This run uses the ASAP7 PDK with modified .lib files. The gates' delay, capacitance and power values were changed, so the results differ from those of the original ASAP7. The other PDK files (.lef, .gds, wire RC) are unchanged.

File: config.mk
export PLATFORM = asap7
export DESIGN_NAME = dec_ctrl_fsm_flat
export DESIGN_NICKNAME = d
export VERILOG_FILES = /design/src/rtl/dec_ctrl_if.sv /design/src/rtl/dec_ctrl_fsm.sv /design/src/flat_wrapper.sv
export SDC_FILE = /design/constraint.sdc
export NUM_CORES = 1
export LEC_CHECK = 0
export BUFFER_PORTS_ARGS = -buffer_cell BUFx2_ASAP7_75t_R
export CAP_MARGIN = 40
export CORE_MARGIN = 1.5
export CORE_UTILIZATION = 50
export CORNER = WC
export CTS_CLUSTER_DIAMETER = 30
export DETAILED_ROUTE_END_ITERATION = 12
export PLACE_DENSITY = 0.84
export SETUP_SLACK_MARGIN = 10.0
export SYNTH_ARGS = -nofsm -noshare
export SYNTH_HDL_FRONTEND = slang
export SYNTH_SLANG_ARGS = --single-unit
export TNS_END_PERCENT = 10
export WC_NLDM_LIB_FILES = /design/modified/asap7sc7p5t_AO_RVT_SS_nldm_211120.lib /design/modified/asap7sc7p5t_INVBUF_RVT_SS_nldm_220122.lib /design/modified/asap7sc7p5t_OA_RVT_SS_nldm_211120.lib /design/modified/asap7sc7p5t_SIMPLE_RVT_SS_nldm_211120.lib /design/modified/asap7sc7p5t_SEQ_RVT_SS_nldm_220123.lib
File: constraint.sdc
# times in ps, capacitances in fF
create_clock -name clk_i -period 560 [get_ports clk_i]
set_clock_uncertainty 20 [all_clocks]
set_input_delay 84 -clock clk_i [delete_from_list [all_inputs] [get_ports clk_i]]
set_output_delay 84 -clock clk_i [all_outputs]
set_load 3 [all_outputs]
File: src/rtl/dec_ctrl_if.sv
// Fetch-to-decode instruction channel. instr, instr_pc and illegal_insn are meaningful while
// instr_valid is high; an instruction transfers in every cycle where instr_valid && id_ready.
interface dec_ctrl_if;
    logic        instr_valid;
    logic [31:0] instr;
    logic [31:0] instr_pc;
    logic        illegal_insn;
    logic        id_ready;

    modport master (output instr_valid, instr, instr_pc, illegal_insn, input id_ready);
    modport slave  (input instr_valid, instr, instr_pc, illegal_insn, output id_ready);
endinterface

File: src/rtl/dec_ctrl_fsm.sv
// Decode-stage sequencing controller: accepts instructions, handles SYSTEM opcodes, exceptions,
// interrupts, WFI sleep and debug entry/exit, and drives PC-redirect and CSR-save strobes.
module dec_ctrl_fsm #(
    parameter logic [31:0] BOOT_ADDR  = 32'h0000_0080,
    parameter logic [31:0] MTVEC_ADDR = 32'h0000_0100,
    parameter logic [31:0] DBG_ADDR   = 32'h1A11_0800
) (
    input  logic        clk_i,
    input  logic        rst_ni,
    dec_ctrl_if.slave   fetch_if,
    input  logic        irq_i,
    input  logic        debug_req_i,
    input  logic [31:0] mepc_i,
    output logic        pc_set_o,
    output logic [31:0] pc_target_o,
    output logic        csr_save_o,
    output logic [31:0] csr_save_pc_o,
    output logic [5:0]  exc_cause_o,
    output logic        core_sleep_o,
    output logic        debug_mode_o,
    output logic [2:0]  state_o
);

    localparam logic [31:0] OP_ECALL  = 32'h0000_0073;
    localparam logic [31:0] OP_EBREAK = 32'h0010_0073;
    localparam logic [31:0] OP_MRET   = 32'h3020_0073;
    localparam logic [31:0] OP_DRET   = 32'h7B20_0073;
    localparam logic [31:0] OP_WFI    = 32'h1050_0073;

    localparam logic [5:0] CAUSE_ILLEGAL = 6'h02;
    localparam logic [5:0] CAUSE_BREAK   = 6'h03;
    localparam logic [5:0] CAUSE_ECALL   = 6'h0B;
    localparam logic [5:0] CAUSE_IRQ     = 6'h2B;

    typedef enum logic [2:0] {
        S_RESET     = 3'd0,
        S_BOOT_SET  = 3'd1,
        S_DECODE    = 3'd2,
        S_FLUSH     = 3'd3,
        S_SLEEP     = 3'd4,
        S_DBG_TAKEN = 3'd5
    } state_e;

    state_e      state_q;
    logic        pc_set_q;
    logic [31:0] pc_target_q;
    logic        csr_save_q;
    logic [31:0] csr_save_pc_q;
    logic [5:0]  exc_cause_q;
    logic        core_sleep_q;
    logic        debug_mode_q;
    logic [31:0] dpc_q;
    logic [31:0] dbg_pc_q;

    logic        take_dbg;
    logic        take_irq;
    logic        is_ebreak;
    logic        is_mret;
    logic        is_dret;
    logic        is_wfi;
    logic        exc_take_d;
    logic [5:0]  exc_cause_d;

    assign take_dbg  = debug_req_i && !debug_mode_q;
    assign take_irq  = irq_i && !debug_mode_q;
    assign is_ebreak = (fetch_if.instr == OP_EBREAK);
    assign is_mret   = (fetch_if.instr == OP_MRET);
    assign is_dret   = (fetch_if.instr == OP_DRET);
    assign is_wfi    = (fetch_if.instr == OP_WFI);

    // Anything that traps to MTVEC with a CSR save; the debug request outranks all of these.
    always_comb begin
        exc_take_d  = 1'b1;
        exc_cause_d = CAUSE_ILLEGAL;
        if (take_irq) begin
            exc_cause_d = CAUSE_IRQ;
        end else if (fetch_if.illegal_insn || (is_dret && !debug_mode_q)) begin
            exc_cause_d = CAUSE_ILLEGAL;
        end else if (fetch_if.instr == OP_ECALL) begin
            exc_cause_d = CAUSE_ECALL;
        end else if (is_ebreak && !debug_mode_q) begin
            exc_cause_d = CAUSE_BREAK;
        end else begin
            exc_take_d = 1'b0;
        end
    end

    assign fetch_if.id_ready = (state_q == S_DECODE) && fetch_if.instr_valid && !take_dbg && !take_irq;

    always_ff @(posedge clk_i or negedge rst_ni) begin
        if (!rst_ni) begin
            state_q       <= S_RESET;
            pc_set_q      <= 1'b0;
            pc_target_q   <= '0;
            csr_save_q    <= 1'b0;
            csr_save_pc_q <= '0;
            exc_cause_q   <= '0;
            core_sleep_q  <= 1'b0;
            debug_mode_q  <= 1'b0;
            dpc_q         <= '0;
            dbg_pc_q      <= '0;
        end else begin
            pc_set_q   <= 1'b0;
            csr_save_q <= 1'b0;
            unique case (state_q)
                S_RESET: begin
                    state_q     <= S_BOOT_SET;
                    pc_set_q    <= 1'b1;
                    pc_target_q <= BOOT_ADDR;
                end
                S_BOOT_SET: state_q <= S_DECODE;
                S_DECODE: begin
                    if (fetch_if.instr_valid) begin
                        if (take_dbg) begin
                            state_q     <= S_DBG_TAKEN;
                            dbg_pc_q    <= fetch_if.instr_pc;
                            pc_set_q    <= 1'b1;
                            pc_target_q <= DBG_ADDR;
                        end else if (exc_take_d) begin
                            state_q       <= S_FLUSH;
                            pc_set_q      <= 1'b1;
                            pc_target_q   <= MTVEC_ADDR;
                            csr_save_q    <= 1'b1;
                            csr_save_pc_q <= fetch_if.instr_pc;
                            exc_cause_q   <= exc_cause_d;
                        end else if (is_ebreak) begin
                            state_q     <= S_FLUSH;
                            pc_set_q    <= 1'b1;
                            pc_target_q <= DBG_ADDR;
                        end else if (is_mret) begin
                            state_q     <= S_FLUSH;
                            pc_set_q    <= 1'b1;
                            pc_target_q <= mepc_i;
                        end else if (is_dret) begin
                            // Only reachable in debug mode; outside it DRET traps as illegal.
                            state_q      <= S_FLUSH;
                            pc_set_q     <= 1'b1;
                            pc_target_q  <= dpc_q;
                            debug_mode_q <= 1'b0;
                        end else if (is_wfi && !debug_mode_q) begin
                            state_q      <= S_SLEEP;
                            core_sleep_q <= 1'b1;
                        end
                    end
                end
                S_FLUSH: state_q <= S_DECODE;
                S_SLEEP: begin
                    if (irq_i || debug_req_i) begin
                        state_q      <= S_DECODE;
                        core_sleep_q <= 1'b0;
                    end
                end
                S_DBG_TAKEN: begin
                    state_q      <= S_DECODE;
                    dpc_q        <= dbg_pc_q;
                    debug_mode_q <= 1'b1;
                end
                default: state_q <= S_RESET;
            endcase
        end
    end

    assign pc_set_o      = pc_set_q;
    assign pc_target_o   = pc_target_q;
    assign csr_save_o    = csr_save_q;
    assign csr_save_pc_o = csr_save_pc_q;
    assign exc_cause_o   = exc_cause_q;
    assign core_sleep_o  = core_sleep_q;
    assign debug_mode_o  = debug_mode_q;
    assign state_o       = state_q;

endmodule

File: src/flat_wrapper.sv
// flat-port wrapper written by rule: the top's interface ports become plain ports
module dec_ctrl_fsm_flat 
#(
    parameter logic [31:0] BOOT_ADDR  = 32'h0000_0080,
    parameter logic [31:0] MTVEC_ADDR = 32'h0000_0100,
    parameter logic [31:0] DBG_ADDR   = 32'h1A11_0800
)
  (clk_i, rst_ni, irq_i, debug_req_i, mepc_i, pc_set_o, pc_target_o, csr_save_o, csr_save_pc_o, exc_cause_o, core_sleep_o, debug_mode_o, state_o, fetch_if_instr_valid, fetch_if_instr, fetch_if_instr_pc, fetch_if_illegal_insn, fetch_if_id_ready);
  dec_ctrl_if fetch_if_i ();
  input  logic clk_i;
  input  logic rst_ni;
  input  logic irq_i;
  input  logic debug_req_i;
  input  logic [31:0] mepc_i;
  output logic pc_set_o;
  output logic [31:0] pc_target_o;
  output logic csr_save_o;
  output logic [31:0] csr_save_pc_o;
  output logic [5:0] exc_cause_o;
  output logic core_sleep_o;
  output logic debug_mode_o;
  output logic [2:0] state_o;
  input wire logic [$bits(fetch_if_i.instr_valid)-1:0] fetch_if_instr_valid;
  input wire logic [$bits(fetch_if_i.instr)-1:0] fetch_if_instr;
  input wire logic [$bits(fetch_if_i.instr_pc)-1:0] fetch_if_instr_pc;
  input wire logic [$bits(fetch_if_i.illegal_insn)-1:0] fetch_if_illegal_insn;
  output wire logic [$bits(fetch_if_i.id_ready)-1:0] fetch_if_id_ready;
  assign fetch_if_i.instr_valid = fetch_if_instr_valid;
  assign fetch_if_i.instr = fetch_if_instr;
  assign fetch_if_i.instr_pc = fetch_if_instr_pc;
  assign fetch_if_i.illegal_insn = fetch_if_illegal_insn;
  assign fetch_if_id_ready = fetch_if_i.id_ready;
  dec_ctrl_fsm #(.BOOT_ADDR(BOOT_ADDR), .MTVEC_ADDR(MTVEC_ADDR), .DBG_ADDR(DBG_ADDR)) u_core (.clk_i(clk_i), .rst_ni(rst_ni), .fetch_if(fetch_if_i), .irq_i(irq_i), .debug_req_i(debug_req_i), .mepc_i(mepc_i), .pc_set_o(pc_set_o), .pc_target_o(pc_target_o), .csr_save_o(csr_save_o), .csr_save_pc_o(csr_save_pc_o), .exc_cause_o(exc_cause_o), .core_sleep_o(core_sleep_o), .debug_mode_o(debug_mode_o), .state_o(state_o));
endmodule
File: asap7_excerpts/config.mk
# Excerpt of asap7/config.mk
# A value set with ?= is a default, which the design's own settings replace.
export DONT_USE_CELLS          = *x1p*_ASAP7* *xp*_ASAP7*
export DONT_USE_CELLS          += SDF* ICG*
export IO_PLACER_H             ?= M4
export IO_PLACER_V             ?= M5
export MIN_ROUTING_LAYER       ?= M2
export MIN_CLK_ROUTING_LAYER   ?= M4
export MAX_ROUTING_LAYER       ?= M7
File: asap7_excerpts/tech.lef
# Excerpt of asap7/lef/asap7_tech_1x_201209.lef
LAYER M1
  TYPE ROUTING ;
  DIRECTION VERTICAL ;
  PITCH 0.036 ;
  WIDTH 0.018 ;
END M1
LAYER M2
  TYPE ROUTING ;
  DIRECTION HORIZONTAL ;
  WIDTH 0.018 ;
  PITCH 0.045 0.036 ;
END M2
LAYER M3
  TYPE ROUTING ;
  DIRECTION VERTICAL ;
  PITCH 0.036 ;
  WIDTH 0.018 ;
END M3
LAYER M4
  TYPE ROUTING ;
  DIRECTION HORIZONTAL ;
  PITCH 0.048 ;
  WIDTH 0.024 ;
END M4
LAYER M5
  TYPE ROUTING ;
  DIRECTION VERTICAL ;
  PITCH 0.048 ;
  WIDTH 0.024 ;
END M5
LAYER M6
  TYPE ROUTING ;
  DIRECTION HORIZONTAL ;
  PITCH 0.064 ;
  WIDTH 0.032 ;
END M6
LAYER M7
  TYPE ROUTING ;
  DIRECTION VERTICAL ;
  PITCH 0.064 ;
  WIDTH 0.032 ;
  TYPE ROUTING ;
  DIRECTION VERTICAL ;
END M7
# Excerpt of asap7/lef/asap7sc7p5t_28_R_1x_220121a.lef
SITE asap7sc7p5t
  CLASS CORE ;
  SIZE 0.054 BY 0.270 ;
END asap7sc7p5t
File: asap7_excerpts/setRC.tcl
# Excerpt of asap7/setRC.tcl
# kohm/um and fF/um, for estimates until the routed wires are extracted.
set_layer_rc -layer M2 -resistance 4.62311E-02 -capacitance 1.84542E-01
set_layer_rc -layer M3 -resistance 3.63251E-02 -capacitance 1.53955E-01
set_layer_rc -layer M4 -resistance 2.03083E-02 -capacitance 1.89434E-01
set_layer_rc -layer M5 -resistance 1.93005E-02 -capacitance 1.71593E-01
set_layer_rc -layer M6 -resistance 1.18619E-02 -capacitance 1.76146E-01
set_layer_rc -layer M7 -resistance 1.25311E-02 -capacitance 1.47030E-01
set_wire_rc -signal -resistance 3.23151E-02 -capacitance 1.73323E-01
set_wire_rc -clock -resistance 5.13971E-02 -capacitance 1.44549E-01
File: asap7_excerpts/modified/cells.lib
/* modified .lib (not the original values) */
/* An excerpt, not the whole library; the values are the modified ones that the flow read. Cells:
   for some kinds of gate, the type with the most total area after synthesis (run 1). Some cells of
   the worst setup path after synthesis (run 1) are included. Delay tables are given for some arcs
   of that path, cut to the rows and columns near its slews and loads. Further tables are examples,
   with their first few index points only. All files have the units and conditions of the first.
   Everything else is left out. */
/* /design/modified/asap7sc7p5t_AO_RVT_SS_nldm_211120.lib (modified) */
library (asap7sc7p5t_AO_RVT_SS_nldm_211120) {
  delay_model : table_lookup;
  capacitive_load_unit (1,ff);
  leakage_power_unit : "1pW";
  time_unit : "1ps";
  voltage_unit : "1V";
  nom_voltage : 0.63;
  lu_table_template (delay_template_7x7_x1) {
    variable_1 : input_net_transition;
    variable_2 : total_output_net_capacitance;
  }
  power_lut_template (power_template_7x7_x1) {
    variable_1 : input_transition_time;
    variable_2 : total_output_net_capacitance;
  }
  cell (AO21x1_ASAP7_75t_R) {
    area : 0.08748;
    leakage_power () {
      value : 1356.23;
    }
    pin (Y) {
      direction : output;
      function : "(A1 * A2) + (B)";
      internal_power () {
        related_pin : "B";
        when : "(!A1 * !A2)";
        rise_power (power_template_7x7_x1) {
          index_1 ("5, 10, 20");
          index_2 ("0.72, 1.44");
          values ( \
            "0.150273, 0.155202", \
            "0.14592, 0.15104", \
            "0.137917, 0.142447" \
          );
        }
      }
    }
    pin (A1) {
      direction : input;
      capacitance : 0.509361;
    }
    pin (A2) {
      direction : input;
      capacitance : 0.522969;
    }
    pin (B) {
      direction : input;
      capacitance : 0.52385;
    }
  }
  cell (AO21x2_ASAP7_75t_R) {
    area : 0.10206;
    pin (Y) {
      direction : output;
      function : "(A1 * A2) + (B)";
      timing () {
        related_pin : "A1";
        timing_sense : positive_unate;
        timing_type : combinational;
        cell_rise (delay_template_7x7_x1) {
          index_1 ("10, 20");
          index_2 ("1.44, 2.88, 5.76");
          values ( \
            "26.6217, 31.6244, 40.3935", \
            "28.8281, 33.8097, 42.5749" \
          );
        }
      }
    }
    pin (A1) {
      direction : input;
      capacitance : 0.509803;
    }
    pin (A2) {
      direction : input;
      capacitance : 0.524389;
    }
    pin (B) {
      direction : input;
      capacitance : 0.524985;
    }
  }
}
/* /design/modified/asap7sc7p5t_INVBUF_RVT_SS_nldm_220122.lib (modified) */
library (asap7sc7p5t_INVBUF_RVT_SS_nldm_211120) {
  lu_table_template (delay_template_7x7_x1) {
    variable_1 : input_net_transition;
    variable_2 : total_output_net_capacitance;
  }
  power_lut_template (power_template_7x7_x1) {
    variable_1 : input_transition_time;
    variable_2 : total_output_net_capacitance;
  }
  cell (BUFx2_ASAP7_75t_R) {
    area : 0.0729;
    leakage_power () {
      value : 1338.99;
    }
    pin (Y) {
      direction : output;
      function : "A";
    }
    pin (A) {
      direction : input;
      capacitance : 0.592605;
    }
  }
  cell (BUFx6f_ASAP7_75t_R) {
    area : 0.1458;
    pin (Y) {
      direction : output;
      function : "A";
      timing () {
        related_pin : "A";
        timing_sense : positive_unate;
        timing_type : combinational;
        cell_rise (delay_template_7x7_x1) {
          index_1 ("20, 40");
          index_2 ("2.88, 5.76, 11.52");
          values ( \
            "25.0467, 28.6526, 35.0497", \
            "31.3721, 34.9551, 41.4444" \
          );
        }
      }
    }
    pin (A) {
      direction : input;
      capacitance : 1.30951;
    }
  }
  cell (INVx1_ASAP7_75t_R) {
    area : 0.04374;
    leakage_power () {
      value : 544.512;
    }
    pin (Y) {
      direction : output;
      function : "!A";
      internal_power () {
        related_pin : "A";
        rise_power (power_template_7x7_x1) {
          index_1 ("5, 10, 20");
          index_2 ("0.72, 1.44, 2.88");
          values ( \
            "0.148612, 0.150906, 0.152537", \
            "0.144363, 0.147633, 0.149556", \
            "0.139496, 0.141756, 0.144166" \
          );
        }
      }
    }
    pin (A) {
      direction : input;
      capacitance : 0.729245;
    }
  }
  cell (INVx5_ASAP7_75t_R) {
    area : 0.10206;
    pin (Y) {
      direction : output;
      function : "!A";
      timing () {
        related_pin : "A";
        timing_sense : negative_unate;
        timing_type : combinational;
        cell_rise (delay_template_7x7_x1) {
          index_1 ("40, 80");
          index_2 ("2.88, 5.76, 11.52, 23.04");
          values ( \
            "22.6073, 30.2035, 41.6269, 60.4998", \
            "29.5523, 40.0139, 56.1796, 79.5468" \
          );
        }
      }
    }
    pin (A) {
      direction : input;
      capacitance : 3.39922;
    }
  }
}
/* /design/modified/asap7sc7p5t_OA_RVT_SS_nldm_211120.lib (modified) */
library (asap7sc7p5t_OA_RVT_SS_nldm_211120) {
  lu_table_template (delay_template_7x7_x1) {
    variable_1 : input_net_transition;
    variable_2 : total_output_net_capacitance;
  }
  cell (OA21x2_ASAP7_75t_R) {
    area : 0.10206;
    leakage_power () {
      value : 3144.56;
    }
    pin (Y) {
      direction : output;
      function : "(A1 * B) + (A2 * B)";
      timing () {
        related_pin : "A1";
        timing_sense : positive_unate;
        timing_type : combinational;
        cell_rise (delay_template_7x7_x1) {
          index_1 ("5, 10, 20");
          index_2 ("1.44, 2.88");
          values ( \
            "35.9348, 42.8394", \
            "37.7568, 44.6709", \
            "41.865, 48.7462" \
          );
        }
      }
    }
    pin (A1) {
      direction : input;
      capacitance : 0.502745;
    }
    pin (A2) {
      direction : input;
      capacitance : 0.532066;
    }
    pin (B) {
      direction : input;
      capacitance : 0.520976;
    }
  }
}
/* /design/modified/asap7sc7p5t_SIMPLE_RVT_SS_nldm_211120.lib (modified) */
library (asap7sc7p5t_SIMPLE_RVT_SS_nldm_211120) {
  lu_table_template (delay_template_7x7_x1) {
    variable_1 : input_net_transition;
    variable_2 : total_output_net_capacitance;
  }
  cell (AND3x1_ASAP7_75t_R) {
    area : 0.08748;
    leakage_power () {
      value : 2020.45;
    }
    pin (Y) {
      direction : output;
      function : "(A * B * C)";
    }
    pin (A) {
      direction : input;
      capacitance : 0.619995;
    }
    pin (B) {
      direction : input;
      capacitance : 0.57758;
    }
    pin (C) {
      direction : input;
      capacitance : 0.576688;
    }
  }
  cell (AND3x2_ASAP7_75t_R) {
    area : 0.10206;
    pin (Y) {
      direction : output;
      function : "(A * B * C)";
      timing () {
        related_pin : "C";
        timing_sense : positive_unate;
        timing_type : combinational;
        cell_rise (delay_template_7x7_x1) {
          index_1 ("40, 80");
          index_2 ("1.44, 2.88");
          values ( \
            "59.3548, 67.2802", \
            "67.6834, 75.8886" \
          );
        }
      }
    }
    pin (A) {
      direction : input;
      capacitance : 0.619317;
    }
    pin (B) {
      direction : input;
      capacitance : 0.575715;
    }
    pin (C) {
      direction : input;
      capacitance : 0.612711;
    }
  }
  cell (NAND2x1_ASAP7_75t_R) {
    area : 0.08748;
    leakage_power () {
      value : 1009.7;
    }
    pin (Y) {
      direction : output;
      function : "(!A) + (!B)";
    }
    pin (A) {
      direction : input;
      capacitance : 0.952646;
    }
    pin (B) {
      direction : input;
      capacitance : 0.952177;
    }
  }
  cell (NAND2x2_ASAP7_75t_R) {
    area : 0.1458;
    pin (Y) {
      direction : output;
      function : "(!A) + (!B)";
      timing () {
        related_pin : "B";
        timing_sense : negative_unate;
        timing_type : combinational;
        cell_fall (delay_template_7x7_x1) {
          index_1 ("20, 40, 80");
          index_2 ("5.76, 11.52");
          values ( \
            "19.1211, 29.2165", \
            "24.5948, 34.9038", \
            "32.4645, 45.4711" \
          );
        }
      }
    }
    pin (A) {
      direction : input;
      capacitance : 1.84496;
    }
    pin (B) {
      direction : input;
      capacitance : 1.96828;
    }
  }
  cell (NOR2x1_ASAP7_75t_R) {
    area : 0.08748;
    leakage_power () {
      value : 1650.09;
    }
    pin (Y) {
      direction : output;
      function : "(!A * !B)";
    }
    pin (A) {
      direction : input;
      capacitance : 0.864989;
    }
    pin (B) {
      direction : input;
      capacitance : 0.879202;
    }
  }
  cell (NOR3x1_ASAP7_75t_R) {
    area : 0.16038;
    pin (Y) {
      direction : output;
      function : "(!A * !B * !C)";
      timing () {
        related_pin : "C";
        timing_sense : negative_unate;
        timing_type : combinational;
        cell_rise (delay_template_7x7_x1) {
          index_1 ("20, 40, 80");
          index_2 ("2.88, 5.76");
          values ( \
            "33.0006, 50.0082", \
            "36.9305, 53.9626", \
            "42.6578, 60.8358" \
          );
        }
      }
    }
    pin (A) {
      direction : input;
      capacitance : 1.13772;
    }
    pin (B) {
      direction : input;
      capacitance : 1.10285;
    }
    pin (C) {
      direction : input;
      capacitance : 1.06134;
    }
  }
  cell (OR2x2_ASAP7_75t_R) {
    area : 0.08748;
    leakage_power () {
      value : 1406.14;
    }
    pin (Y) {
      direction : output;
      function : "(A) + (B)";
    }
    pin (A) {
      direction : input;
      capacitance : 0.577101;
    }
    pin (B) {
      direction : input;
      capacitance : 0.593922;
    }
  }
  cell (OR5x1_ASAP7_75t_R) {
    area : 0.11664;
    pin (Y) {
      direction : output;
      function : "(A) + (B) + (C) + (D) + (E)";
      timing () {
        related_pin : "E";
        timing_sense : positive_unate;
        timing_type : combinational;
        cell_fall (delay_template_7x7_x1) {
          index_1 ("20, 40");
          index_2 ("0.72, 1.44");
          values ( \
            "90.6675, 99.3775", \
            "94.4599, 103.165" \
          );
        }
      }
    }
    pin (A) {
      direction : input;
      capacitance : 0.589331;
    }
    pin (B) {
      direction : input;
      capacitance : 0.530382;
    }
    pin (C) {
      direction : input;
      capacitance : 0.528497;
    }
    pin (D) {
      direction : input;
      capacitance : 0.530058;
    }
    pin (E) {
      direction : input;
      capacitance : 0.575437;
    }
  }
  cell (TIEHIx1_ASAP7_75t_R) {
    area : 0.04374;
    leakage_power () {
      value : 0.947957;
    }
    pin (H) {
      direction : output;
      function : "1";
    }
  }
}
/* /design/modified/asap7sc7p5t_SEQ_RVT_SS_nldm_220123.lib (modified) */
library (asap7sc7p5t_SEQ_RVT_SS_nldm_220123) {
  lu_table_template (delay_template_7x7) {
    variable_1 : input_net_transition;
    variable_2 : total_output_net_capacitance;
  }
  power_lut_template (passive_power_template_7x1) {
    variable_1 : input_transition_time;
  }
  cell (DFFASRHQNx1_ASAP7_75t_R) {
    area : 0.37908;
    leakage_power () {
      value : 5245.75;
    }
    pin (QN) {
      direction : output;
      function : "IQN";
      timing () {
        related_pin : "CLK";
        timing_sense : non_unate;
        timing_type : rising_edge;
        cell_rise (delay_template_7x7) {
          index_1 ("5, 10");
          index_2 ("0.72, 1.44");
          values ( \
            "65.6077, 72.6815", \
            "67.2102, 74.2968" \
          );
        }
      }
    }
    pin (CLK) {
      direction : input;
      capacitance : 0.503419;
      internal_power () {
        when : "(!D * !RESETN * !SETN * !QN)";
        rise_power (passive_power_template_7x1) {
          index_1 ("5, 10");
          values ( \
            "0.322647, 0.320258" \
          );
        }
      }
    }
    pin (D) {
      direction : input;
      capacitance : 0.612261;
    }
    pin (RESETN) {
      direction : input;
      capacitance : 0.816669;
    }
    pin (SETN) {
      direction : input;
      capacitance : 1.19064;
    }
    ff (IQN,IQNN) {
      clear : "!SETN";
      clocked_on : "CLK";
      next_state : "!D";
      preset : "!RESETN";
    }
  }
}
# results with the modified .lib
; Word level (Yosys, flattened, before mapping)
; Index checks and enable logic that the tools add are counted.
[totals]
reg_bits = 141
input_bits = 102
out_inout_bits = 78
word_cells = 107
[classes]
n_eq_ne = 21
muxes = 51
n_bitwise = 1
n_reduce_logical = 24
[op_table]
columns = op, count
row1 = 32-bit 2-to-1 mux, 6
row2 = 32-bit one-hot mux with 2 select lines, 1
row3 = "32-bit by 21-bit equality test with 1-bit output, second input constant", 1
row4 = "32-bit by 29-bit equality test with 1-bit output, second input constant", 1
row5 = "32-bit by 30-bit equality test with 1-bit output, second input constant", 1
row6 = "32-bit by 31-bit equality test with 1-bit output, second input constant", 1
row7 = "32-bit by 7-bit equality test with 1-bit output, second input constant", 1
row8 = 1-bit 2-to-1 mux, 29
row9 = 3-bit 2-to-1 mux, 8
row10 = 6-bit 2-to-1 mux, 3
row11 = "2-bit inequality test, second input constant", 7
row12 = 3-bit one-hot mux with 4 select lines, 1
row13 = 3-bit AND reduction, 3
row14 = 9-bit AND reduction, 1
row15 = 1-bit logical AND, 8
row16 = "7-bit by 2-bit inequality test with 1-bit output, second input constant", 1
row17 = 7-bit AND reduction, 1
row18 = "3-bit by 2-bit equality test with 1-bit output, second input constant", 2
row19 = "3-bit equality test, second input constant", 2
row20 = "6-bit by 1-bit inequality test with 1-bit output, second input constant", 1
row21 = 1-bit one-hot mux with 2 select lines, 3
row22 = 2-bit nonzero test, 3
row23 = "2-bit by 1-bit inequality test with 1-bit output, second input constant", 2
row24 = 4-bit AND reduction, 1
row25 = 6 further kinds, 9

; Depth between registers and ports, before layout
; Gate-level depths: netlist (run 1).
[depth]
word_depth = 10
ltp_mapped = 10

; Worst setup path before layout (run 1)
; OpenSTA, ideal clock, no wires.
[synth_timing]
path_type = input to register
startpoint = input port fetch_if_instr[23]
endpoint = register u_core.pc_target_q[8], in the netlist u_core.pc_target_o[8]
arrival_ps = 541.2
slack_ps = -30.5
cell_stages = 10
path_buffers = 2
cell_sequence = OR3x1 -> OR5x1 -> NOR3x1 -> AND3x2 -> OR5x1 -> BUFx3 -> NAND2x2 -> INVx5 -> BUFx6f -> AO21x2
[synth_via]
elab_chain_cells = 10
word_cells_on_any_way = 19
classes_between = 5 x eq/ne / 10 x mux / 4 x reduce/logical
[synth_rtl]
columns = item, line_no
row1 = "start, declared", flat_wrapper.sv:24  ; input wire logic [$bits(fetch_if_i.instr)-1:0] fetch_if_instr;
row2 = 32-bit by 21-bit equality test with 1-bit output, dec_ctrl_fsm.sv:66  ; assign is_ebreak = (fetch_if.instr == OP_EBREAK);
row3 = 1-bit logical AND, dec_ctrl_fsm.sv:81  ; end else if (is_ebreak && !debug_mode_q) begin
row4 = 1-bit 2-to-1 mux, dec_ctrl_fsm.sv:81
row5 = 1-bit 2-to-1 mux, dec_ctrl_fsm.sv:79  ; end else if (fetch_if.instr == OP_ECALL) begin
row6 = 1-bit 2-to-1 mux, dec_ctrl_fsm.sv:77  ; end else if (fetch_if.illegal_insn || (is_dret && !debug_mode_q)) begin
row7 = 1-bit 2-to-1 mux, dec_ctrl_fsm.sv:75  ; if (take_irq) begin
row8 = 32-bit 2-to-1 mux, dec_ctrl_fsm.sv:119  ; end else if (exc_take_d) begin
row9 = 32-bit 2-to-1 mux, dec_ctrl_fsm.sv:114  ; if (take_dbg) begin
row10 = 32-bit 2-to-1 mux, dec_ctrl_fsm.sv:113  ; if (fetch_if.instr_valid) begin
row11 = 32-bit one-hot mux with 2 select lines, dec_ctrl_fsm.sv:105  ; unique case (state_q)
row12 = "end signal, assigned", dec_ctrl_fsm.sv:133  ; pc_target_q <= mepc_i;
row13 = "end signal, assigned", dec_ctrl_fsm.sv:138  ; pc_target_q <= dpc_q;
row14 = "end, declared", dec_ctrl_fsm.sv:46  ; logic [31:0] pc_target_q;
; Parallel ways exist; a longest one is shown, timed or not. The select of a mux whose other input is x is not followed.
; A chain may end at the register's enable or synchronous reset.

; Worst setup path after layout (run 1)
[layout_timing]
startpoint = register u_core.state_q[1], in the netlist u_core.state_o[1]
endpoint = output port fetch_if_id_ready
[layout_via]
elab_chain_cells = 4
[layout_rtl]
columns = item, line_no
row1 = "start, declared", dec_ctrl_fsm.sv:44  ; state_e state_q;
row2 = "start signal, assigned", dec_ctrl_fsm.sv:92  ; state_q <= S_RESET;
row3 = "start signal, assigned", dec_ctrl_fsm.sv:107  ; state_q <= S_BOOT_SET;
row4 = "start signal, assigned", dec_ctrl_fsm.sv:111  ; S_BOOT_SET: state_q <= S_DECODE;
row5 = 3-bit by 2-bit equality test with 1-bit output, dec_ctrl_fsm.sv:88  ; assign fetch_if.id_ready = (state_q == S_DECODE) && fetch_if.instr_valid && !take_dbg && !take_irq;
row6 = 1-bit logical AND (3 in a row), dec_ctrl_fsm.sv:88
row7 = "end, declared", flat_wrapper.sv:27  ; output wire logic [$bits(fetch_if_i.id_ready)-1:0] fetch_if_id_ready;
; No other way between the ends.

; Use of the excerpt's cells after synthesis (run 1)
[synth_cells_by_type]
columns = lib_cell, count, total_area_um2
row1 = DFFASRHQNx1, 139, 52.692
row2 = AO21x1, 90, 7.873
row3 = INVx1, 100, 4.374
row4 = NAND2x1, 44, 3.849
row5 = NOR2x1, 41, 3.587
row6 = AND3x1, 40, 3.499
row7 = BUFx2, 42, 3.062
row8 = OR2x2, 25, 2.187
row9 = AO21x2, 19, 1.939
row10 = OA21x2, 15, 1.531
row11 = OR5x1, 5, 0.583
row12 = AND3x2, 3, 0.306
row13 = NOR3x1, 1, 0.160
row14 = BUFx6f, 1, 0.146
row15 = NAND2x2, 1, 0.146
row16 = INVx5, 1, 0.102
row17 = TIEHIx1, 1, 0.044
row18 = other types (27), 167, 18.881
row19 = all cells, 735, 104.961

; Slew, load and delay along the worst setup path after synthesis (run 1)
; OpenSTA, ideal clock, no wires.
[synth_path_start]
path_type = input to register
port_arrival_ps = 84.0
[synth_path_arcs]
columns = lib_cell, pins, edge_in_out, input_transition_ps, output_load_fF, cell_delay_ps
row1 = OR3x1, C to Y, fall to fall, 0.0, 1.30, 57.1
row2 = OR5x1, E to Y, fall to fall, 30.5, 1.06, 96.8
row3 = NOR3x1, C to Y, fall to rise, 36.9, 3.38, 39.3
row4 = AND3x2, C to Y, rise to rise, 57.0, 1.65, 64.1
row5 = OR5x1, C to Y, rise to rise, 30.4, 0.69, 43.1
row6 = BUFx3, A to Y, rise to rise, 21.8, 5.31, 35.6
row7 = NAND2x2, B to Y, rise to fall, 30.1, 9.76, 29.0
row8 = INVx5, A to Y, fall to rise, 41.5, 6.91, 32.9
row9 = BUFx6f, A to Y, rise to rise, 38.9, 5.10, 33.8
row10 = AO21x2, A1 to Y, rise to rise, 18.3, 0.61, 25.6
[synth_path_end]
arrival_ps = 541.2
required_ps = 510.8
slack_ps = -30.5

# results with the modified .lib
==> metrics.md, run 1 <==
| Metric | Value |
|---|---|
| Status | complete, no violations |
| Placed Instance Area | 128 um2 |
| Starting density of the core | roughly half |
| Die ar. | 306 um2 |
| ANT nets after route | 0 |
| CP max stage delay | 91 ps |
| Total grt overflow | 0 |
| TritonCTS Buffers | 17 |
| Total Neg Setup Slack | 0 ps |
| Yosys reg bits | 139 |
| Clock buffer depth | 2 |
| Maximum clock rate | 1.82 GHz |
| Worst-path clk slew | approximately 23 ps |
| Final GP Congestion | 0.558 |
| Final WS setup | approximately 11 ps |
| # Max-Cap Violations | 0 |
| Synth cell types | 44 |
| Clk Latency, worst-skew pair | 125 ps |
| Syn. warnings | 1 |
| Peak supply drop | approximately 4.5 mV |
| Leak Pwr | between 1000 and 1500 nW |
| Final WL | between 2 and 2.5 mm |
| Vias | 8284 |
| RSZ-0062 raised after global routing | true |
| Final setup vio count | 0 |
| Ratio of cells with drive above 1 in the final layout | 39.2% |
| Drt pass-1 iters | 4 |
| Cells after Synth | 735 |
| FILL cells | roughly 1000 |
| Largest net degree at the start of global routing | 74 |
| Area growth syn-to-layout | 32.1% |
| Worst setup EP type | primary output |
| Final Cell Area | ~140 um2 |
| Reg2Reg Launch Point | u_core.debug_mode_o |
| Avg WL per Cell | 1.88 um |
| Root Driver | BUFx4 |
| Row count | 53 |
| Total power | around 1.6 mW |
| Post-DP HPWL | 1.78 mm |
| Critical path, cell by cell | INVx2 > AND3x1 > BUFx3 > AND3x4 > AND2x4 > BUFx6f |
| Port Buffers | 177 |
| Delay-heaviest family, CP | simple AND/OR/NAND/NOR gates |
| Mapped Area | 105 um2 |
| DIE HEIGHT | 17.5 um |
| Hold Crit Class | primary input to async pin |
| Fin nets | roughly 1200 |
| Drt first-iter violations | 174 |
| Post-route clock period utilization | 98.0% |
| Number of buffers and inverters on the critical path | 3 |
| Data arrival time of the critical path | 445 ps |
| Syn_area_per_cell | 0.143 um2 |
| Crit-path max FO | 2 |
| Period minus WS final | 549 ps |
| Crit. Startpoint | u_core.state_o[1] |
| Die width | 17.5 um |
| Via density | 6.57 |
| Sequential cell area fraction in the yosys report | 50.2% |
| DRC errors left | 0 |
| Crit path kind | register to primary output |
| Max_slew headroom | 17.9% |
| Diode count | 0 |
| Core ar. | 207 um2 |
| Fin. max-slew vios | 0 |
| Number of I/O pins | 180 |
| CP required | 456 ps |
| Startpoint Class | register |
| Cell Pwr Density | approximately 11000 nW/um2 |
| DP Worst Slack | -66.1 ps |
| First-pass GRT wire length | 3.80 mm |
| CP max stage cell | DFFASRHQNx1 |
| Final Hold Viols | 0 |
| Overall Global Routing Usage | approximately a tenth |
| Clock Sinks | 139 |
| Slew @ Worst Pin | ~260 ps |
| Hold slack | 6.20 ps |
| Vias in the first global route | 7577 |
| H-tree depth | 4 |
| CTS tree | done |
-- repair_timing --
| action | 4_1_cts | 5_1_grt |
|---|---|---|
| pin swaps | 1 | 0 |
| resized for setup | 7 | 2 |
| hold buffers | 69 | 0 |
| setup buffers | 5 | 0 |
| endpoints found under the setup margin | 1 | 32 |
| endpoints found under the hold margin | 145 | 0 |
-- cell usage after synthesis (all sizes together) --
cell       instances  area share (%)
AOI22              1            0.14
NAND2             45             3.8
NOR3               1            0.15
NAND3              1            0.15
TIEHI              1           0.042
AO21             109             9.3
AND4              28             2.7
OAI22              1            0.14
OA31               7             1.5
OR4                5            0.53
NOR2              41             3.4
AND5               7            0.78
AO32               1            0.11
AO31               1            0.22
OAI21              1            0.11
BUF               50             3.9
OR5                5            0.56
OA211              7            0.78
INV              102             4.3
AO221              1            0.14
AOI21             54             6.0
OR2               26             2.2
AND2              34             2.9
OA21              15             1.5
OR3                7            0.60
OA22               1            0.14
TIELO              1           0.042
AND3              43             3.6
DFFASRHQN        139              50
-- state kept, by name, indices dropped and copies added (netlist names) --
signal,flops
u_core.pc_target_o,32
u_core.dbg_pc_q,32
u_core.exc_cause_o,4
u_core.debug_mode_o,1
u_core.dpc_q,32
u_core.core_sleep_o,1
u_core.pc_set_o,1
u_core.csr_save_o,1
u_core.csr_save_pc_o,32
u_core.state_o,3
-- report_power, final --
part           switching, mW  leakage (nW)  internal, mW
logic                  0.244           955         0.368
registers             0.0635           402         0.536
clock network          0.102          75.1         0.256
total                  0.410          1430          1.16
-- metal layers --
metal,vias up,track usage (%),routed length [um]
M2,4407,22.5,878
M6,0,0,0
M4,128,2.80,250
M7,-,0,0
M1,3110,-,-
M3,639,17.6,1100
M5,0,4.18,147
-- kinds of logic (layout without fill, tap and decap cells) --
family / after synthesis / after routing / synth area share, %
AOI/OAI and AO/OA: 199 / 199 / 20.0
DFF: 139 / 139 / 50.2
other: 2 / 141 / 0.0833
buffers and inverters: 152 / 433 / 8.24
and+or+nand+nor: 243 / 243 / 21.4
-- through the flow --
step                utilization [%]  std cells
finish                         67.0       1261
global route                   67.0       1261
CTS                            66.9       1261
detailed placement             61.6       1155
global placement               61.6       1155
floorplan                         -        874
-- cell type report --
class | instances | area (um2) | area share [%]
repair buffers | 299 | 23.2 | 16.7
tie cells | 141 | 6.17 | 4.45
flip-flops and latches | 139 | 52.7 | 38.0
well taps | 106 | 3.09 | 2.23
inverters | 102 | 4.53 | 3.27
multi-input cells | 442 | 43.7 | 31.5
clock buffers | 24 | 4.75 | 3.43
clock inverters | 8 | 0.554 | 0.399
-- placed cells by master, fill, tap and decap left out, types with 15 or more instances in the layout --
cell type    count
BUFx2          275
BUFx10          18
OR2x2           25
AO21x1          90
TIEHIx1        139
DFFASRHQNx1    139
AND2x2          32
OA21x2          15
AND4x1          27
AND3x1          39
AOI21x1         54
NOR2x1          41
AO21x2          19
NAND2x1         44
INVx1          100
-- worst min-delay path: cells and delay by family --
family / cells / cell delay, ps
buf+inv: 3 / 99
-- final timing paths --
path | to | slack (ps) | cells past startpoint
setup / recovery | fetch_if_id_ready | 11 | 6
hold / removal | u_core.pc_target_o[13] | 6 | 3
setup reg to reg | u_core.state_o[2] | 19 | 8
hold reg to reg | u_core.exc_cause_o[1] | 51 | 1
max in group asynchronous | u_core.exc_cause_o[0] | 324 | 4
min in group clk_i | u_core.core_sleep_o | 9 | 3
Note: power is estimated with default switching activity, not from simulation.
==> inputs of run 2 (changes only) <==
--- a/config.mk
+++ b/config.mk
@@ -10,6 +10,7 @@
 export CORE_MARGIN = 1.5
 export CORE_UTILIZATION = 50
 export CORNER = WC
+export CTS_BUF_LIST = BUFx16f_ASAP7_75t_R
 export CTS_CLUSTER_DIAMETER = 30
 export DETAILED_ROUTE_END_ITERATION = 12
 export PLACE_DENSITY = 0.84
# results with the modified .lib
==> run 2 against run 1 <==
  * Maximum frequency shrank 0.25%
  * Setup slack lost 1.4 ps
  * Power is 6.5% higher
  * Die area unchanged
  * Cell area is 2.6% lower
  * Core utilization is 1.7 points lower
  * Sequential share of layout area up 1.0 points
  * Via count shrank 5.9%
  * Combinational power down 3%
  * Flip-flop and latch count unchanged
  * Critical path type is now primary input to register
  * Critical endpoint is now u_core.state_o[1]
==> metrics.md, run 2 (synthesis gave the netlist of run 1 again) <==
| Metric | Value |
|---|---|
| Status | complete, no violations |
| Period minus WS final | 550 ps (+1.39 ps) |
| Max_slew headroom | 16.2% (-1.7 points) |
| Sw frac | 25.0% (-1.1 points) |
| Wl on M2 | 872 um (-0.68%) |
| Fin nets | 1173 (-5.7%) |
| FILL cells | 1114 (+6.3%) |
| Cell Pwr Density | 12400 nW/um2 (+9.3%) |
| DP Worst Slack | -66.1 ps (unchanged) |
| Overall Global Routing Usage | 9.15% (-0.36 points) |
| Layout Cells excl Fill | 1190 (-5.6%) |
| Clock buffer depth | 2 (unchanged) |
| Post-route clock period utilization | 98.2% (+0.25 points) |
| Sequential power share | 35.9% (-2.3 points) |
| Post-CTS Hold Buffers | 0 (-100%) |
| Vias | 7799 (-5.9%) |
| Leak Pwr | 1410 nW (-1.9%) |
| Vias in the first global route | 7131 (-5.9%) |
| Fin. max-slew vios | 0 (unchanged) |
| Commonest non-fill, non-tap cell in the layout | BUFx2 |
| Hold Crit Class | primary input to async pin |
| Drt first-iter violations | 147 (-16%) |
| Data arrival time of the critical path | 596 ps (+151 ps) |
| Post-DP HPWL | 1.78 mm (unchanged) |
| DRC errors left | 0 (unchanged) |
| Delay-heaviest family, CP | simple AND/OR/NAND/NOR gates |
| Placed Cells | 1155 (unchanged) |
| Core ar. | 207 um2 (unchanged) |
| Routed wl M4 | 241 um (-3.6%) |
| R2R cell count | 9 (+1) |
| CP max stage cell | OR5x1 |
| Final Hold Viols | 0 (unchanged) |
| Avg WL per Cell | 1.92 um (+2.2%) |
| Drt pass-1 iters | 4 (unchanged) |
| Area growth syn-to-layout | 28.7% |
| CP required | 606 ps (+150 ps) |
| Clk Latency, worst-skew pair | 85 ps (-40 ps) |
| Peak supply drop | 5.20 mV (+15%) |
| Largest net degree at the start of global routing | 82 (+11%) |
| Reg2Reg Launch Point | u_core.state_o[1] |
| Final GP Congestion | 0.558 (unchanged) |
| Final WL | 2.29 mm (-3.5%) |
| TritonCTS Buffers | 17 (unchanged) |
| Ratio of cells with drive above 1 in the final layout | 34.8% (-4.4 points) |
| M3 wire length | 1.03 mm (-5.9%) |
| Number of buffers and inverters on the critical path | 1 (-2) |
| Starting density of the core | 50.7% (unchanged) |
| Diode count | 0 (unchanged) |
| Row count | 53 (unchanged) |
| Final WS setup | 10.1 ps (-1.39 ps) |
| Critical path, cell by cell | BUFx2 > OR4x1 > OR5x1 > OR5x1 > OR3x1 > OR5x1 > AO21x1 > AND2x4 |
| CP max stage delay | 97 ps (+6 ps) |
| Number of I/O pins | 180 (unchanged) |
| Total power | 1.67 mW (+6.5%) |
| Total grt overflow | 0 (unchanged) |
| Psw | 0.418 mW (+2.0%) |
| Die width | 17.5 um (unchanged) |
| Post-layout util | 65.2% (-1.7 points) |
| Root Driver | BUFx16f |
| Port Buffers | 177 (unchanged) |
| Die ar. | 306 um2 (unchanged) |
| # Max-Cap Violations | 0 (unchanged) |
| DIE HEIGHT | 17.5 um (unchanged) |
| Worst-path clk slew | 17 ps (-6 ps) |
| Comb pwr share | 35.6% (-3.4 points) |
| Maximum clock rate | 1.82 GHz (-0.25%) |
| Startpoint Class | primary input |
| Hold slack | 1.79 ps (-4.41 ps) |
| Clock Sinks | 139 (unchanged) |
| Cell Int Power | 1.25 mW (+8.1%) |
| RR Endpoint | u_core.dbg_pc_q[1] |
| Crit-path max FO | 2 (unchanged) |
| ANT nets after route | 0 (unchanged) |
| Worst setup EP type | register |
| RSZ-0062 raised after global routing | true |
| Clock power share | 28.4% (+5.6 points) |
| H-tree depth | 4 (unchanged) |
| Final setup vio count | 0 (unchanged) |
| Crit path kind | primary input to register |
| CP most frequent cell | OR5x1 |
| Via density | 6.55 (-0.24%) |
| CTS tree | done |
| R2r setup slk | 18 ps (about the same) |
| Slew @ Worst Pin | 268 ps (+5.51 ps) |
| First-pass GRT wire length | 3.62 mm (-4.7%) |
| Most frequent cells in the layout | BUFx2 (203), DFFASRHQNx1 (139), TIEHIx1 (139) |
==> run 2: cell count changes in the layout (fill, tap and decap cells not counted), moves of 2 or more <==
cell	delta
BUFx8	-2
BUFx12f	-3
BUFx16f	+20
BUFx10	-17
INVx1	+4
BUFx2	-72
==> run 2: layout make-up <==
class	count	area [um2]	area share, %
Clock inverter	12	0.729	0.540
Inverter	102	4.53	3.36
Sequential cell	139	52.7	39.0
Timing Repair Buffer	228	17.9	13.3
Tie cell	141	6.17	4.57
Tap cell	106	3.09	2.29
Clock buffer	20	6.42	4.75
Multi-Input combinational cell	442	43.5	32.2
==> run 2: how the worst max path moves through the flow <==
stage	from	to	slack, ps	cells past startpoint
after detailed placement	fetch_if_instr[8]	u_core.state_o[1]	-66	8
after floorplan	fetch_if_instr[27]	u_core.pc_target_o[8]	-30	10
after global placement	fetch_if_instr[8]	u_core.state_o[1]	-66	8
final	fetch_if_instr[8]	u_core.state_o[1]	10	8
after CTS	fetch_if_instr[10]	u_core.state_o[1]	12	8
after global routing	fetch_if_instr[8]	u_core.state_o[2]	5	8
==> run 2: worst reg2reg max path: cells and delay by family (launching register included) <==
family | cells | stage delay, ps
and+or+nand+nor | 4 | 234
DFF | 1 | 89
buffers and inverters | 4 | 156
AOI/OAI and AO/OA | 1 | 33
==> run 2: per-stage QoR <==
stage | setup TNS (ps) | cell area (um2)
2_1_floorplan | -1054 | 111
4_1_cts | 0 | 135
6_report | 0 | 135
3_3_place_gp | -2059 | 128
5_1_grt | 0 | 135
3_5_place_dp | -2153 | 128
==> run 2: per-layer routing <==
layer	global-route usage (%)	share of wire, %	vias up
M5	4.13	6.3	0
M7	0	0	-
M4	2.85	11	127
M1	-	-	2968
M2	22.1	38	4142
M6	0	0	0
M3	16.3	45	562
==> run 2: what timing repair did <==
item / in CTS / in global routing
setup endpoints to repair: 1 / 21
resized for setup: 1 / 1
endpoints found under the hold margin: 0 / 0
setup buffers: 3 / 0
==> run 2: power by group through the flow <==
stage | registers (mW) | logic, mW | clock network [mW]
2_1_floorplan | 0.596 | 0.466 | 0
3_3_place_gp | 0.605 | 0.585 | 0
3_5_place_dp | 0.607 | 0.590 | 0
4_1_cts | 0.601 | 0.598 | 0.478
5_1_grt | 0.607 | 0.620 | 0.487
6_report | 0.601 | 0.596 | 0.475
==> inputs of run 3 (changes only) <==
--- a/config.mk
+++ b/config.mk
@@ -8,12 +8,12 @@
 export BUFFER_PORTS_ARGS = -buffer_cell BUFx2_ASAP7_75t_R
 export CAP_MARGIN = 40
 export CORE_MARGIN = 1.5
-export CORE_UTILIZATION = 50
+export CORE_UTILIZATION = 45
 export CORNER = WC
 export CTS_BUF_LIST = BUFx16f_ASAP7_75t_R
 export CTS_CLUSTER_DIAMETER = 30
 export DETAILED_ROUTE_END_ITERATION = 12
-export PLACE_DENSITY = 0.84
+export PLACE_DENSITY = 0.78
 export SETUP_SLACK_MARGIN = 10.0
 export SYNTH_ARGS = -nofsm -noshare
 export SYNTH_HDL_FRONTEND = slang
# results with the modified .lib
==> run 3 against run 2 <==
  * Critical path type is now register to register
  * The run now ends with hold timing unresolved
  * Sequential share of layout area increased by 0.076 points
  * Power decreased by 1.7%
  * Combinational power about the same
  * Cell area decreased by 0.19%
  * Highest routed layer unchanged
  * Flip-flop and latch count unchanged
==> metrics.md, run 3 (synthesis gave the netlist of run 1 again) <==
| Metric | Value |
|---|---|
| Reg2Reg Launch Point | u_core.state_o[1] |
| Root Driver | BUFx16f |
| Row count | 56 (+5.7%) |
| Post-route clock period utilization | 98.0% (-0.22 points) |
| Die ar. | 334 um2 (+9.2%) |
| Final WL | 2.35 mm (+2.7%) |
| DP Worst Slack | -68.9 ps (-2.73 ps) |
| Vias in the first global route | 7219 (+1.2%) |
| CTS tree | done |
| Ratio of cells with drive above 1 in the final layout | 34.8% (+0.064 points) |
| ANT nets after route | 0 (unchanged) |
| CP max stage cell | DFFASRHQNx1 |
| Diode count | 0 (unchanged) |
| R2r setup slk | 11 ps (-7 ps) |
| # Max-Cap Violations | 0 (unchanged) |
| Number of buffers and inverters on the critical path | 4 (+3) |
| Leak Pwr | 1400 nW (-0.61%) |
| Avg WL per Cell | 1.97 um (+2.3%) |
| Overall Global Routing Usage | 8.41% (-0.74 points) |
| Most frequent cells in the layout | BUFx2 (205), DFFASRHQNx1 (139), TIEHIx1 (139) |
| Area growth syn-to-layout | 28.4% |
| Worst-path clk slew | 16 ps (about the same) |
| RSZ-0062 raised after global routing | true |
| Failing checks | hold timing |
| Port Buffers | 177 (unchanged) |
| Post-DP HPWL | 1.81 mm (+2.1%) |
| Slew @ Worst Pin | 212 ps (-56.0 ps) |
| Number of I/O pins | 180 (unchanged) |
| Fin. max-slew vios | 0 (unchanged) |
| Critical path, cell by cell | INVx2 > AND3x1 > BUFx3 > BUFx2 > AND3x1 > AND2x2 > BUFx10 > NOR2x1 > AO21x1 |
| Drt first-iter violations | 200 (+36%) |
| Clock buffer depth | 2 (unchanged) |
| CP most frequent cell | AND3x1 |
| Hold Crit Class | primary input to async pin |
| Maximum clock rate | 1.82 GHz (+0.22%) |
| Period minus WS final | 549 ps (-1.20 ps) |
| Starting density of the core | 45.6% (-5.1 points) |
| CP required | 610 ps (+4 ps) |
| Crit-path max FO | 62 (+60) |
| CP max stage delay | 87 ps (-9 ps) |
| Clock Sinks | 139 (unchanged) |
| Final setup vio count | 0 (unchanged) |
| Core ar. | 230 um2 (+11%) |
| DRC errors left | 0 (unchanged) |
| Drt pass-1 iters | 4 (unchanged) |
| Storage element area | 52.7 um2 (unchanged) |
| FILL cells | 1233 (+11%) |
| First-pass GRT wire length | 3.74 mm (+3.2%) |
| Worst setup EP type | register |
| Final WS setup | 11.3 ps (+1.20 ps) |
| Startpoint Class | register |
| Via density | 6.54 (-0.25%) |
| Final Hold Viols | 1 (+1) |
| Peak supply drop | 4.59 mV (-12%) |
| Multi-input gate area | 43.8 um2 (+0.67%) |
| Die width | 18.3 um (+4.5%) |
| Commonest non-fill, non-tap cell in the layout | BUFx2 |
| Cell Pwr Density | 12200 nW/um2 (-1.5%) |
| Hold slack | -2.29 ps (-4.09 ps) |
| Max_slew headroom | 33.7% (+18 points) |
| Crit path kind | register to register |
| Crit. Startpoint | u_core.state_o[1] |
| Final GP Congestion | 0.557 (-0.16%) |
| Status | finished with violations |
| Data arrival time of the critical path | 599 ps (+3 ps) |
| Total grt overflow | 0 (unchanged) |
| Largest net degree at the start of global routing | 68 (-17%) |
| Delay-heaviest family, CP | simple AND/OR/NAND/NOR gates |
| TritonCTS Buffers | 17 (unchanged) |
| Vias | 7806 (+0.090%) |
| Fin nets | 1171 (-0.17%) |
| DIE HEIGHT | 18.3 um (+4.5%) |
| H-tree depth | 4 (unchanged) |
| Clk Latency, worst-skew pair | 86 ps (about the same) |
run 3: worst paths after layout:
path | to | depth (start not counted)
min in group clk_i | u_core.dbg_pc_q[0] | 2
worst max register to register | u_core.dbg_pc_q[7] | 9
worst min register to register | u_core.exc_cause_o[1] | 1
worst max-delay path | u_core.dbg_pc_q[7] | 9
max in group asynchronous | u_core.pc_target_o[0] | 2
worst min-delay path | u_core.pc_target_o[5] | 1
run 3: worst register-to-register path: cells and delay by family (launching register included):
kind,cells,stage delay (ps)
simple gates,4,240
flops,1,87
buf+inv,4,157
compound gates,1,35
run 3: area by class of cell:
cell class                      count  area share (%)
Sequential cell                   139            39.1
Inverter                          102            3.37
Clock buffer                       18            4.28
Clock inverter                     14           0.660
Tie cell                          141            4.57
Multi-Input combinational cell    442            32.5
Timing Repair Buffer              226            13.1
Tap cell                          112            2.42
run 3: per-layer routing:
| layer | wire length [um] | part of all wire (%) | track usage, % |
|---|---|---|---|
| M7 | 0 | 0 | 0 |
| M6 | 0 | 0 | 0 |
| M5 | 141 | 6.0 | 3.60 |
| M4 | 237 | 10 | 2.42 |
| M3 | 1050 | 45 | 15.0 |
| M2 | 917 | 39 | 20.7 |
run 3: report_power, final:
group | internal [mW] | switching (mW)
Combinational | 0.356 | 0.242
Clock | 0.328 | 0.116
Sequential | 0.538 | 0.0636
Total | 1.22 | 0.421
run 3: per-stage QoR:
| stage | cell area (um2) | instances | util (%) | total power [mW] | TNS, ps |
|---|---|---|---|---|---|
| floorplan | 111 | 874 | - | 1.06 | -1054 |
| global placement | 127 | 1158 | 55.4 | 1.19 | -2732 |
| detailed placement | 127 | 1158 | 55.4 | 1.20 | -3113 |
| CTS | 134 | 1193 | 58.4 | 1.65 | 0 |
| global route | 135 | 1194 | 58.6 | 1.68 | 0 |
| finish | 135 | 1194 | 58.6 | 1.64 | 0 |
run 3: timing repair:
item                                   CTS  global route
pin swaps                                0             3
setup buffers                            3             0
resized for setup                        1             5
endpoints found under the hold margin    0             0
cloned                                   0             1
hold buffers                             0             0
setup endpoints to repair                3            24
